File: src/rtl/multi_counter_fsm.sv
// multi_counter_fsm: NUM_CH independent "run for N ticks, then pulse done"
// sequencers. Every channel has its own captured terminal count, its mode
// (one-shot or auto-reload) and an IDLE/RUN/DONE state machine. All channels
// advance only on the shared tick enable.
module multi_counter_fsm #(
  parameter int CNT_WIDTH = 7,
  parameter int NUM_CH    = 4
) (
  input  logic                          clk,
  input  logic                          rst_n,
  input  logic                          tick_i,
  input  logic [NUM_CH-1:0]             start_i,
  input  logic [NUM_CH-1:0]             abort_i,
  input  logic [NUM_CH-1:0]             mode_i,
  input  logic [NUM_CH*CNT_WIDTH-1:0]   cnt_val_i,
  output logic [NUM_CH-1:0]             idle_o,
  output logic [NUM_CH-1:0]             run_o,
  output logic [NUM_CH-1:0]             done_o,
  output logic [NUM_CH*CNT_WIDTH-1:0]   cnt_o,
  output logic                          any_done_o
);

  typedef enum logic [1:0] {
    ST_IDLE = 2'd0,
    ST_RUN  = 2'd1,
    ST_DONE = 2'd2
  } state_e;

  localparam logic [CNT_WIDTH-1:0] CNT_ONE = CNT_WIDTH'(1);

  for (genvar ch = 0; ch < NUM_CH; ch++) begin : g_ch

    state_e               state_q, state_d;
    logic [CNT_WIDTH-1:0] val_q, val_d;
    logic                 mode_q, mode_d;
    logic [CNT_WIDTH-1:0] cnt_q, cnt_d;

    logic [CNT_WIDTH-1:0] val_in;
    logic                 last_tick;
    logic                 idle_s, run_s, done_s;
    logic [CNT_WIDTH-1:0] cnt_s;

    assign val_in = cnt_val_i[ch*CNT_WIDTH +: CNT_WIDTH];

    // The RUN phase ends on the tick that would take the count to val_q.
    // val_q is never 0 in RUN, so the subtraction never wraps in use.
    assign last_tick = (cnt_q == (val_q - CNT_ONE));

    // State and captured-register storage, cleared by the async reset.
    always_ff @(posedge clk or negedge rst_n) begin
      if (!rst_n) begin
        state_q <= ST_IDLE;
        val_q   <= '0;
        mode_q  <= 1'b0;
        cnt_q   <= '0;
      end else begin
        // NOTE: non-blocking assignments keep every register updating from
        // the pre-edge values, independent of statement order.
        state_q <= state_d;
        val_q   <= val_d;
        mode_q  <= mode_d;
        cnt_q   <= cnt_d;
      end
    end

    // Next-state and next-register values; abort beats start beats count.
    always_comb begin
      // NOTE: hold-by-default assignments first so no path through the case
      // leaves a variable unassigned, which would infer a latch.
      state_d = state_q;
      val_d   = val_q;
      mode_d  = mode_q;
      cnt_d   = cnt_q;

      case (state_q)
        ST_IDLE: begin
          if (!abort_i[ch] && start_i[ch]) begin
            val_d   = val_in;
            mode_d  = mode_i[ch];
            cnt_d   = '0;
            state_d = (val_in != '0) ? ST_RUN : ST_DONE;
          end
        end

        ST_RUN: begin
          if (abort_i[ch]) begin
            state_d = ST_IDLE;
            cnt_d   = '0;
          end else if (tick_i) begin
            if (last_tick) begin
              state_d = ST_DONE;
              cnt_d   = '0;
            end else begin
              cnt_d   = cnt_q + CNT_ONE;
            end
          end
        end

        ST_DONE: begin
          cnt_d = '0;
          if (abort_i[ch]) begin
            state_d = ST_IDLE;
          end else if (start_i[ch]) begin
            val_d   = val_in;
            mode_d  = mode_i[ch];
            state_d = (val_in != '0) ? ST_RUN : ST_DONE;
          end else if (mode_q) begin
            // Auto-reload: a zero count keeps pulsing done every cycle.
            state_d = (val_q != '0) ? ST_RUN : ST_DONE;
          end else begin
            state_d = ST_IDLE;
          end
        end

        default: begin
          state_d = ST_IDLE;
          cnt_d   = '0;
        end
      endcase
    end

    // Status outputs decode the state register directly.
    always_comb begin
      idle_s = 1'b0;
      run_s  = 1'b0;
      done_s = 1'b0;
      cnt_s  = '0;
      case (state_q)
        ST_RUN: begin
          run_s = 1'b1;
          cnt_s = cnt_q;
        end
        ST_DONE: done_s = 1'b1;
        default: idle_s = 1'b1;
      endcase
    end

    assign idle_o[ch]                         = idle_s;
    assign run_o[ch]                          = run_s;
    assign done_o[ch]                         = done_s;
    assign cnt_o[ch*CNT_WIDTH +: CNT_WIDTH]   = cnt_s;

  end : g_ch

  assign any_done_o = |done_o;

endmodule : multi_counter_fsm

File: config.mk
export PLATFORM = ihp-sg13g2
export DESIGN_NAME = multi_counter_fsm
export DESIGN_NICKNAME = d
export VERILOG_FILES = /design/src/rtl/multi_counter_fsm.sv
export SDC_FILE = /design/constraint.sdc
export NUM_CORES = 1
export LEC_CHECK = 0
export ABC_AREA = 1
export BUFFER_PORTS_ARGS = -buffer_cell sg13g2_buf_2
export CAP_MARGIN = 20
export CORE_MARGIN = 24
export CORE_UTILIZATION = 52
export CTS_CLUSTER_SIZE = 7
export DETAILED_ROUTE_END_ITERATION = 7
export GPL_TIMING_DRIVEN = 0
export PLACE_DENSITY = 0.82
export SETUP_SLACK_MARGIN = 0.05
export SYNTH_ARGS = -nofsm -noshare
export SYNTH_HDL_FRONTEND = slang
export SYNTH_SLANG_ARGS = --single-unit
File: constraint.sdc
create_clock -name clk -period 1.29 [get_ports clk]
set_clock_uncertainty 0.15 [all_clocks]
set_input_delay 0.0645 -clock clk [delete_from_list [all_inputs] [get_ports clk]]
set_output_delay 0.0645 -clock clk [all_outputs]
set_load 0.005 [all_outputs]
==> results of run 1 <==
-- report_power, final --
| part | total, W | internal (W) | switching (W) |
|---|---|---|---|
| logic | 0.00444 | 0.00209 | 0.00235 |
| clock network | 0.00164 | 0.000989 | 0.000651 |
| registers | 0.00420 | 0.00386 | 0.000341 |
-- cell usage after synthesis, drive strengths merged (4+ instances only) --
cell / count
o21ai: 33
nand3: 29
a21oi: 28
buf: 23
dfrbpq: 68
nor2b: 6
nand2b: 11
nor3: 13
nand2: 152
nand3b: 4
nor2: 114
xnor2: 36
inv: 93
nand4: 8
-- flip-flops by register name, summed over array words and instances (netlist names) --
signal        cells
g_ch.cnt_q       28
g_ch.val_q       28
g_ch.state_q      8
g_ch.mode_q       4
-- final cells by class --
| type | count | area, sq um |
|---|---|---|
| clock buffer | 20 | 413.7 |
| sequential | 68 | 3357 |
| inverter | 93 | 598.8 |
| multi-input combinational | 444 | 4242 |
| clock inverter | 12 | 65.32 |
| fill | 646 | 3685 |
| buffer | 20 | 215.9 |
| timing repair buffer | 216 | 2402 |
-- kinds of logic (layout without fill, tap and decap cells) --
family	Yosys count	count (layout)	share of synthesized area
DFF	68	68	0.4169
buffers and inverters	116	361	0.08810
and+or+nand+nor	345	345	0.3558
AOI/OAI and AO/OA	61	61	0.06926
xor gates and xnor gates	36	36	0.06540
muxes	2	2	0.004541
-- timing repair --
action / in CTS / in global routing
setup buffers: 44 / 32
endpoints found under the hold margin: 70 / 11
resized for setup: 52 / 102
pin swaps: 31 / 38
hold buffers: 44 / 2
setup endpoints to repair: 62 / 106
-- placed cells by master, fill, tap and decap left out, types with 4 or more instances in the layout --
master                instances
sg13g2_inv_4                  8
sg13g2_buf_2                108
sg13g2_nor2b_1                4
sg13g2_inv_2                 13
sg13g2_nand3_1               29
sg13g2_dlygate4sd3_1         44
sg13g2_o21ai_1               33
sg13g2_a21oi_2                5
sg13g2_nor3_2                 4
sg13g2_nor2_1                52
sg13g2_dfrbpq_2              14
sg13g2_nand4_1                8
sg13g2_inv_1                 82
sg13g2_dfrbpq_1              54
sg13g2_buf_1                 72
sg13g2_nand2_1              113
sg13g2_nor2_2                62
sg13g2_a21oi_1               23
sg13g2_nand3b_1               4
sg13g2_nor3_1                 9
sg13g2_buf_8                 28
sg13g2_xnor2_1               36
sg13g2_nand2_2               39
sg13g2_nand2b_1              11
-- layer usage --
| layer | track usage | share of wire | vias to the layer above |
|---|---|---|---|
| Metal2 | 0.2383 | 0.57 | 2172 |
| Metal3 | 0.1151 | 0.37 | 212 |
| Metal4 | 0.003690 | 0.064 | 6 |
| Metal1 | - | - | 2479 |
| Metal5 | 0 | 0.00062 | - |
-- worst paths after layout --
check | cells after the start | from | end | slack (ns)
setup / recovery | 13 | g_ch[2].val_q[0]$_DFFE_PN0P_ | g_ch[2].cnt_q[2]$_DFFE_PN0P_ | -0.18
hold / removal | 7 | start_i[3] | g_ch[3].cnt_q[0]$_DFFE_PN0P_ | 0.03
setup reg to reg | 13 | g_ch[2].val_q[0]$_DFFE_PN0P_ | g_ch[2].cnt_q[2]$_DFFE_PN0P_ | -0.18
hold reg to reg | 2 | g_ch[3].val_q[6]$_DFFE_PN0P_ | g_ch[3].val_q[6]$_DFFE_PN0P_ | 0.16
max in group asynchronous | 5 | rst_n | g_ch[1].val_q[0]$_DFFE_PN0P_ | 0.14
min in group asynchronous | 3 | rst_n | g_ch[2].val_q[4]$_DFFE_PN0P_ | 0.34
-- per-stage QoR --
| step | util | TNS [ns] | power (W) | hold slack [ns] |
|---|---|---|---|---|
| floorplan | - | -0.002042 | 0.006338 | 0.01151 |
| global placement | 0.5856 | -5.638 | 0.007008 | 0.09402 |
| detailed placement | 0.5939 | -6.503 | 0.007201 | 0.09620 |
| CTS | 0.7089 | -2.590 | 0.009395 | -0.1796 |
| global route | 0.7540 | -7.956 | 0.01090 | 0.02323 |
| finish | 0.7540 | -4.297 | 0.01029 | 0.03093 |
-- worst max-delay path: stages (launching register included) --
cell and delay [ns]:
sg13g2_dfrbpq_2 0.19, sg13g2_nor2_2 0.07, sg13g2_nand3_1 0.09, sg13g2_buf_2 0.10, sg13g2_nor2_2 0.07, sg13g2_nand3b_1 0.17, sg13g2_nand2_1 0.08, sg13g2_nand2_1 0.07
sg13g2_nand2_2 0.04, sg13g2_nand2_2 0.05, sg13g2_nand2_2 0.04, sg13g2_nand2_2 0.10, sg13g2_inv_4 0.08, sg13g2_nor2_2 0.04
==> run_results.csv, run 1 <==
group,metric,value,unit
cells_and_area,finalNonFillerCells,873,
grt,grt_max_degree,17,
cells_and_area,area_growth_syn_to_layout,41.35,%
worst_setup_path,critical_path_class,"reg -> reg",
timing,final.min_clock_period,1.475,ns
synthesis,synth_top_area_frac,0.4169,
synthesis,netlist_instances,628,
synthesis,synth_area_leaders,"sg13g2_dfrbpq_1 (42%), sg13g2_nand2_1 (12%), sg13g2_nor2_1 (8.3%), sg13g2_xnor2_1 (6.5%), sg13g2_inv_1 (5.9%)",
synthesis,synth-seq-cells,68,
drt,detail_route.first_pass.iterations,4,
drt,via_count,4869,
clock_tree,clock_tree_root_buffer_cell,"sg13g2_buf_4",
worst_setup_path,critPathCaptureType,"register",
placement,numPortBuffers,83,
drt,first_iter_violations,312,
die,tapcell.inserted,0,
cells_and_area,insertedDiodeCount,0,
synthesis,post_synthesis_instance_area,7991,sq um
cells_and_area,final_design_area_no_fill,11290,sq um
timing,timing.final.ws_setup,-0.1845,ns
grt,first_pass_grt_wire_length,29070,um
cells_and_area,design.final.nets,903,
die,floorplan.initialDensity,0.5334,
timing,final-hold-violation-count,0,
drt,wl_metal4,1229,um
timing,setup-violations-final,36,
clock_tree,cts_inserted_buffers,17,
clock_tree,cts_num_sinks,68,
die,design.core.area,14980,sq um
timing,grt_setup_unrepaired,"true",
status,run_status,"finished, violations left",
synthesis,synth_top_cell_by_area,"sg13g2_dfrbpq_1",
clock_tree,cts_tree,"done",
clock_tree,cts-htree-levels,4,
die,floorplan.die_area,29570,sq um
job,max-cap-violations,0,
timing,worst-slew-pin-transition,0.2932,ns
synthesis,syn_avg_cell_area,12.72,sq um
drt,detailed_route_wire_length_per_cell,22.09,um
grt,groute.usage.overall,0.08558,
placement,gp_congestion,0.5138,
drt,metal3_length,7122,um
timing,upper_clock_frequency_limit,0.6782,GHz
drt,wl_metal2,10920,um
drt,postRouteAntennaNets,0,
placement,placed_cells,728,
placement,dpl_cell_area,8896,sq um
power,power.density_cell_area,910.9,nW/um^2
die,die_w,172.0,um
clock_tree,cts-root-to-sink-buffers,2,
worst_setup_path,crit_path_required_time,1.36,ns
die,floorplan.io_pins,84,
drt,post_drt_via_cell_ratio,5.577,
synthesis,ys_types,25,
timing,final_max_slew_viol_count,0,
placement,post-dp-hpwl,12790,um
drt,routed_wirelength,19280,um
grt,antenna_found_initial,0,
worst_hold_path,hold_path.class,"in -> reg",
cells_and_area,post_route_cells_drive_above_1_share,0.3322,
grt,first_global_vias,4589,
clock_tree,clk_pin_slew,0.03,ns
status,failing_checks,"max-fanout violations, negative setup slack",
synthesis,dominantRegCellSynth,"sg13g2_dfrbpq_1",
worst_setup_path,cp.arrival,1.54,ns
die,floorplan.die.height,172.0,um
power,worst_ir_drop_vdd,16.76,mV
synthesis,synth_seq_area_share,0.4169,
synthesis,synth_warnings,1,
synthesis,synthesis.nets,671,
timing,maxSlewHeadroom,0.8831,
grt,globalRouteOverflowTotal,0,
worst_setup_path,worstPathMaxFanout,7,
timing,post-route-period-util,1.143,
drt,number_of_remaining_drc_errors,0,
timing,fanout_violations,1,
placement,place_ws,-0.2780,ns
clock_tree,clock_latency_of_the_later_clocked_register_in_the_worst_skew_pair,0.34,ns
power,leakagePower,325.7,nW
die,placementRows,32,
worst_setup_path,timing.critical_path.from_type,"register",
No activity file was read; power rests on OpenSTA's default activity.
==> run 2, diff against run 1 <==
- CTS_BUF_LIST: not set -> sg13g2_buf_16
==> run 2 against run 1 <==
Compared with the run above:
- the flow still finishes with violations (max-fanout violations, negative setup slack)
- cell count shrank 4.0%
- final area is 3.3% lower
- total power grew 2.8%
- sequential share of layout area is 0.97 points higher
- wire length fell by 4.7%
- first-iteration DRC count is 18% higher
- fmax down 0.27%
- combinational power shrank 18%
- critical endpoint is now g_ch[0].cnt_q[0]$_DFFE_PN0P_
- largest power group is now registers
- highest routed layer is now Metal4
==> run_results.csv, run 2 (synthesis results as in run 1) <==
group,metric,value,unit
die,die_w,172.0,um
clock_tree,cts-htree-levels,4,
cells_and_area,design.final.nets,868,
power,worst_ir_drop_vdd,17.77,mV
timing,post-route-period-util,1.146,
cells_and_area,finalCoreUtilization,0.7290,
worst_setup_path,critical_path_class,"reg -> reg",
cells_and_area,number_of_fill_cells,700,
clock_tree,cts_inserted_buffers,17,
power,leakagePower,336.4,nW
die,tapcell.inserted,0,
drt,post_drt_via_cell_ratio,5.628,
worst_setup_path,timing.critical_path.from_type,"register",
clock_tree,cts_tree,"done",
worst_setup_path,worstPathMaxFanout,7,
power,clock_power_share,0.259,
worst_setup_path,critPathCaptureType,"register",
power,cell_internal_pwr,0.007314,W
drt,postRouteAntennaNets,0,
cells_and_area,area_growth_syn_to_layout,36.67,%
die,floorplan.initialDensity,0.5334,
cells_and_area,reg.largest.list,"g_ch.cnt_q: 28 flops, g_ch.val_q: 28 flops, g_ch.state_q: 8 flops",
timing,setup-violations-final,36,
power,share_of_total_power_in_combinational_logic,0.346,
power,sequentialPowerShare,0.395,
worst_setup_path,cp.arrival,1.42,ns
worst_setup_path,number_of_cell_instances_on_the_worst_register_to_register_path,12,
timing,fanout_violations,1,
cells_and_area,post_route_cells_drive_above_1_share,0.2780,
placement,placed_cells,728,
power,power.density_cell_area,968.6,nW/um^2
cells_and_area,most-common-layout-cells,"sg13g2_nand2_1 (113), sg13g2_buf_2 (99), sg13g2_inv_1 (96)",
die,placementRows,32,
clock_tree,cts_num_sinks,68,
clock_tree,clock_latency_of_the_later_clocked_register_in_the_worst_skew_pair,0.21,ns
drt,first_iter_violations,367,
power,report.power.total,0.01058,W
drt,detailed_route_wire_length_per_cell,21.92,um
grt,first_pass_grt_wire_length,28680,um
status,failing_checks,"max-fanout violations, negative setup slack",
placement,post-dp-hpwl,12790,um
cells_and_area,insertedDiodeCount,0,
power,power_switching,0.003264,W
die,design.core.area,14980,sq um
timing,timing.final.ws_setup,-0.1884,ns
timing,final.min_clock_period,1.478,ns
die,floorplan.io_pins,84,
grt,groute.usage.overall,0.08528,
worst_hold_path,worstHoldPathCells,5,
worst_setup_path,crit_path_required_time,1.23,ns
drt,detail_route.first_pass.iterations,5,
drt,routed_wirelength,18370,um
clock_tree,clk_pin_slew,0.02,ns
drt,number_of_remaining_drc_errors,0,
drt,via_count,4716,
timing,final_max_slew_viol_count,0,
placement,numPortBuffers,83,
worst_hold_path,hold_path.class,"in -> reg",
placement,gp_congestion,0.5138,
grt,globalRouteOverflowTotal,0,
power,switching_share,0.3086,
grt,antenna_found_initial,0,
clock_tree,clock_tree_root_buffer_cell,"sg13g2_buf_16",
timing,grt_setup_unrepaired,"true",
timing,worst-slew-pin-transition,0.2899,ns
clock_tree,cts-root-to-sink-buffers,2,
placement,place_ws,-0.2780,ns
die,floorplan.die_area,29570,sq um
timing,whs,0.03723,ns
die,floorplan.die.height,172.0,um
job,max-cap-violations,0,
worst_setup_path,reg2reg_setup_slack,-0.19,ns
timing,maxSlewHeadroom,0.8844,
timing,final-hold-violation-count,0,
cells_and_area,most_common_library_cell_in_the_layout_ignoring_fill_and_taps,"sg13g2_nand2_1",
status,run_status,"finished, violations left",
timing,upper_clock_frequency_limit,0.6764,GHz
cells_and_area,finalNonFillerCells,838,
grt,first_global_vias,4448,
grt,grt_max_degree,17,
[run 2: cell count changes in the layout (fill, tap and decap cells not counted), moves of 3 or more]
cell	delta
sg13g2_buf_8	-28
sg13g2_nor2_1	+17
sg13g2_nor2_2	-17
sg13g2_buf_16	+14
sg13g2_inv_1	+14
sg13g2_buf_1	-12
sg13g2_buf_2	-9
sg13g2_inv_2	-7
sg13g2_dlygate4sd3_1	-5
sg13g2_dfrbpq_1	+3
sg13g2_dfrbpq_2	-3
[run 2: timing repair]
item / 4_1_cts / 5_1_grt
pin swaps: 29 / 28
gates resized for setup: 36 / 39
setup buffers: 34 / 7
hold endpoints to repair: 36 / 0
setup endpoints to repair: 36 / 63
hold buffers: 39 / 0
[run 2: layout make-up]
| type | count | area (sq um) | area share |
|---|---|---|---|
| plain buffers | 22 | 166.9 | 0.01528 |
| clock buffers | 17 | 771.1 | 0.07061 |
| clock inverters | 15 | 81.65 | 0.007476 |
| inverters | 93 | 549.8 | 0.05034 |
| multi-input cells | 444 | 4153 | 0.3803 |
| flip-flops and latches | 68 | 3351 | 0.3069 |
| repair buffers | 179 | 1847 | 0.1691 |
[run 2: metal layers]
layer	part of all wire	vias to the layer above	wire length, um	GRT usage
Metal5	0	-	0	0
Metal4	0.052	0	957	0.0004613
Metal3	0.37	195	6858	0.1127
Metal2	0.57	2115	10560	0.2432
Metal1	-	2406	-	-
[run 2: power groups by stage]
stage,sequential (W),clock (W),combinational (W)
after global routing,0.00424,0.00287,0.00405
final,0.00418,0.00274,0.00366
after floorplan,0.00411,0,0.00223
after CTS,0.00417,0.00277,0.00340
after global placement,0.00418,0,0.00282
after detailed placement,0.00420,0,0.00300
[run 2: critical path: stages, from the launching register on]
cell,delay [ns]
sg13g2_dfrbpq_2,0.18
sg13g2_nor2_2,0.08
sg13g2_nand3_1,0.20
sg13g2_nor2_2,0.11
sg13g2_nand3b_1,0.15
sg13g2_nand2_1,0.08
sg13g2_nand2_2,0.06
sg13g2_nand2_2,0.04
sg13g2_nand2_2,0.05
sg13g2_nand2_2,0.04
sg13g2_nand2_2,0.10
sg13g2_inv_4,0.08
sg13g2_nor2_2,0.04
[run 2: through the flow]
step,cell area (sq um),setup TNS (ns)
after floorplan,8020,-0.002042
after global placement,8773,-5.638
after detailed placement,8896,-6.503
after CTS,10750,-3.458
after global routing,10920,-8.092
final,10920,-4.419
[run 2: final timing paths]
check                                                   from                             end
max in group asynchronous                              rst_n    g_ch[3].cnt_q[3]$_DFFE_PN0P_
worst min register to register  g_ch[3].val_q[6]$_DFFE_PN0P_    g_ch[3].val_q[6]$_DFFE_PN0P_
worst max register to register  g_ch[0].val_q[0]$_DFFE_PN0P_    g_ch[0].cnt_q[0]$_DFFE_PN0P_
worst max-delay path            g_ch[0].val_q[0]$_DFFE_PN0P_    g_ch[0].cnt_q[0]$_DFFE_PN0P_
min in group asynchronous                              rst_n    g_ch[2].val_q[4]$_DFFE_PN0P_
worst min-delay path                              start_i[1]  g_ch[1].state_q[1]$_DFFE_PN0P_
==> run 3, diff against run 2 <==
- ABC_AREA: 1 -> not set
- PLACE_DENSITY: 0.82 -> 0.81
==> run 3 against run 2 <==
Compared with the run above:
- the flow still finishes with violations (max-fanout violations, negative setup slack)
- via count is 2.7% higher
- area after synthesis increased by 2.4%
- register-to-register slack lost 0.05 ns
- combinational power up 22%
- synthesized cell count fell by 13%
- first-iteration DRC count up 7.9%
==> run_results.csv, run 3 <==
group,metric,value,unit
worst_hold_path,hold_start,"start_i[3]",
placement,post-dp-hpwl,13840,um
timing,final_max_slew_viol_count,0,
status,failing_checks,"max-fanout violations, negative setup slack",
drt,metal3_length,8150,um
worst_setup_path,worstPathMaxFanout,7,
synthesis,yosysMostFrequentCell,"sg13g2_dfrbpq_1",
drt,number_of_remaining_drc_errors,0,
job,max-cap-violations,0,
drt,via_count,4845,
drt,first_iter_violations,396,
worst_setup_path,crit_slowest_cell,"sg13g2_mux2_1",
grt,grt_max_degree,17,
timing,grt_setup_unrepaired,"true",
grt,first_global_vias,4659,
worst_setup_path,number_of_cell_instances_on_the_worst_register_to_register_path,10,
die,tapcell.inserted,0,
drt,wl_metal2,11210,um
drt,routed_wirelength,20570,um
die,design.core.area,15150,sq um
timing,finalSetupTns,-5.990,ns
clock_tree,clock_tree_root_buffer_cell,"sg13g2_buf_16",
grt,first_pass_grt_wire_length,30930,um
die,floorplan.io_pins,84,
worst_hold_path,worstHoldPathCells,4,
worst_hold_path,hold-path-endpoint,"g_ch[3].val_q[6]$_DFFE_PN0P_",
placement,place_ws,-0.2833,ns
die,floorplan.initialDensity,0.5401,
power,leakagePower,336.9,nW
cells_and_area,reg.largest.list,"g_ch.cnt_q: 28 flops, g_ch.val_q: 28 flops, g_ch.state_q: 8 flops",
timing,post-route-period-util,1.183,
synthesis,synth_top_area_frac,0.4070,
clock_tree,cts-root-to-sink-buffers,2,
synthesis,post_synthesis_instance_area,8185,sq um
worst_setup_path,regToRegStartpoint,"g_ch[2].val_q[2]$_DFFE_PN0P_",
worst_setup_path,reg_to_reg_critical_path_endpoint,"g_ch[2].cnt_q[3]$_DFFE_PN0P_",
timing,upper_clock_frequency_limit,0.6555,GHz
worst_setup_path,critPathCaptureType,"register",
drt,detailed_route_wire_length_per_cell,26.96,um
drt,postRouteAntennaNets,0,
synthesis,synth_warnings,1,
cells_and_area,most-common-layout-cells,"sg13g2_buf_2 (99), sg13g2_buf_1 (69), sg13g2_dfrbpq_1 (52)",
worst_hold_path,hold_path.class,"in -> reg",
worst_setup_path,crit_path_required_time,1.23,ns
synthesis,synth-seq-cells,68,
synthesis,synthesis.nets,591,
timing,worst-slew-pin-transition,0.4281,ns
die,die_w,173.5,um
clock_tree,cts-htree-levels,4,
worst_setup_path,cp.arrival,1.47,ns
power,power.density_cell_area,1001,nW/um^2
power,worst_ir_drop_vdd,17.06,mV
worst_setup_path,critical_path_class,"reg -> reg",
synthesis,synth_top_cell_by_area,"sg13g2_dfrbpq_1",
cells_and_area,insertedDiodeCount,0,
placement,numPortBuffers,83,
clock_tree,clock_latency_of_the_later_clocked_register_in_the_worst_skew_pair,0.22,ns
worst_setup_path,timing.critical_path.from,"g_ch[2].val_q[2]$_DFFE_PN0P_",
drt,wl_metal4,1207,um
timing,final-hold-violation-count,0,
grt,globalRouteOverflowTotal,0,
synthesis,dominantRegCellSynth,"sg13g2_dfrbpq_1",
cells_and_area,post_route_cells_drive_above_1_share,0.2910,
worst_setup_path,timing.critical_path.slowest_cell_delay,0.21,ns
die,floorplan.die_area,30090,sq um
placement,gp_congestion,0.5588,
cells_and_area,number_of_fill_cells,617,
clock_tree,cts_inserted_buffers,17,
grt,antenna_found_initial,0,
timing,fanout_violations,1,
worst_setup_path,timing.critical_path.from_type,"register",
synthesis,netlist_instances,548,
die,placementRows,32,
cells_and_area,most_common_library_cell_in_the_layout_ignoring_fill_and_taps,"sg13g2_buf_2",
clock_tree,cts_num_sinks,68,
power,report.power.total,0.01148,W
die,floorplan.die.height,173.5,um
worst_setup_path,reg2reg_setup_slack,-0.24,ns
drt,post_drt_via_cell_ratio,6.350,
synthesis,yosys-top-cells-count,"sg13g2_dfrbpq_1 (68), sg13g2_nor2_1 (49), sg13g2_nor3_1 (43)",
synthesis,syn_avg_cell_area,14.94,sq um
cells_and_area,design.final.nets,793,
status,run_status,"finished, violations left",
synthesis,synth_area_leaders,"sg13g2_dfrbpq_1 (41%), sg13g2_mux2_1 (6.7%), sg13g2_nor3_1 (4.8%), sg13g2_nor2_1 (4.3%), sg13g2_o21ai_1 (3.8%)",
clock_tree,cts_tree,"done",
timing,setup-violations-final,36,
clock_tree,clk_pin_slew,0.02,ns
cells_and_area,area_growth_syn_to_layout,40.12,%
drt,detail_route.first_pass.iterations,5,
timing,timing.final.ws_setup,-0.2355,ns
synthesis,synth_seq_area_share,0.4070,
worst_setup_path,crit_path_cell_trace,"buf_8 -> nor4_2 -> mux2_1 -> a221oi_1 -> buf_1 -> o21ai_1 -> and3_1 -> buf_8 -> buf_1 -> nor2_2",
timing,final.min_clock_period,1.525,ns
grt,groute.usage.overall,0.08718,
synthesis,ys_types,35,
timing,maxSlewHeadroom,0.8293,
[run 3: cell count changes in the layout (fill, tap and decap cells not counted), moves of 28 or more]
cell            before  now
sg13g2_nand2_1     113   31
sg13g2_inv_1        96   51
sg13g2_nand2_2      39    3
sg13g2_nor2_1       69   36
sg13g2_nor2_2       45   14
sg13g2_mux2_1        2   30
[run 3: worst max-delay path by stage]
| stage | to | depth (start not counted) |
|---|---|---|
| 3_3_place_gp | g_ch[3].cnt_q[1]$_DFFE_PN0P_ | 7 |
| 6_report | g_ch[2].cnt_q[3]$_DFFE_PN0P_ | 10 |
| 3_5_place_dp | g_ch[3].cnt_q[1]$_DFFE_PN0P_ | 7 |
| 2_1_floorplan | g_ch[3].state_q[1]$_DFFE_PN0P_ | 7 |
| 5_1_grt | g_ch[2].cnt_q[3]$_DFFE_PN0P_ | 10 |
| 4_1_cts | g_ch[2].state_q[1]$_DFFE_PN0P_ | 8 |
[run 3: area by class of cell]
class | instances | area [sq um] | share of cell area
repair buffers | 191 | 2077 | 0.1811
inverters | 38 | 210.5 | 0.01835
multi-input cells | 398 | 4567 | 0.3982
clock buffers | 17 | 771.1 | 0.06724
flip-flops and latches | 68 | 3360 | 0.2930
plain buffers | 36 | 401.0 | 0.03496
clock inverters | 15 | 81.65 | 0.007119
[run 3: timing repair]
action                                  in CTS  in global routing
endpoints found under the setup margin      66                 60
hold buffers                                36                  0
gates resized for setup                     41                 56
setup buffers                               32                 24
endpoints found under the hold margin       36                  0
pin swaps                                   30                 48
[run 3: per-stage QoR]
step	instances	utilization	cell area, sq um	hold WS [ns]
2_1_floorplan	548	-	8274	0.01007
3_3_place_gp	631	0.5957	9027	0.08286
3_5_place_dp	653	0.6062	9186	0.08411
4_1_cts	751	0.7335	11120	0.006341
5_1_grt	763	0.7568	11470	0.03776
6_report	763	0.7568	11470	0.03198
[run 3: cell families (layout without fill, tap and decap cells)]
kind of cell           after synthesis  after routing  synth area share
XOR/XNOR                            35             35           0.06207
buffers and inverters               82            297           0.07648
multiplexers                        31             31           0.06895
AND/OR/NAND/NOR                    257            257            0.2917
flip-flops                          68             68            0.4070
AO/OA/AOI/OAI                       75             75           0.09372
[run 3: power breakdown]
group | total, W | switching (W) | internal, W
registers | 0.00430 | 0.000406 | 0.00389
logic | 0.00445 | 0.00224 | 0.00221
clock network | 0.00273 | 0.000798 | 0.00193
[run 3: layer usage]
layer / part of all wire / track usage / vias up
Metal1: - / - / 2350
Metal2: 0.55 / 0.2346 / 2259
Metal5: 0 / 0 / -
Metal4: 0.059 / 0.001021 / 0
Metal3: 0.40 / 0.1255 / 236
[run 3: worst max-delay path, delay by kind of cell (launching register included)]
kind	cells	cell delay, ns
flip-flops	1	0.19
AO/OA/AOI/OAI	2	0.18
multiplexers	1	0.21
AND/OR/NAND/NOR	3	0.34
buffers and inverters	4	0.35
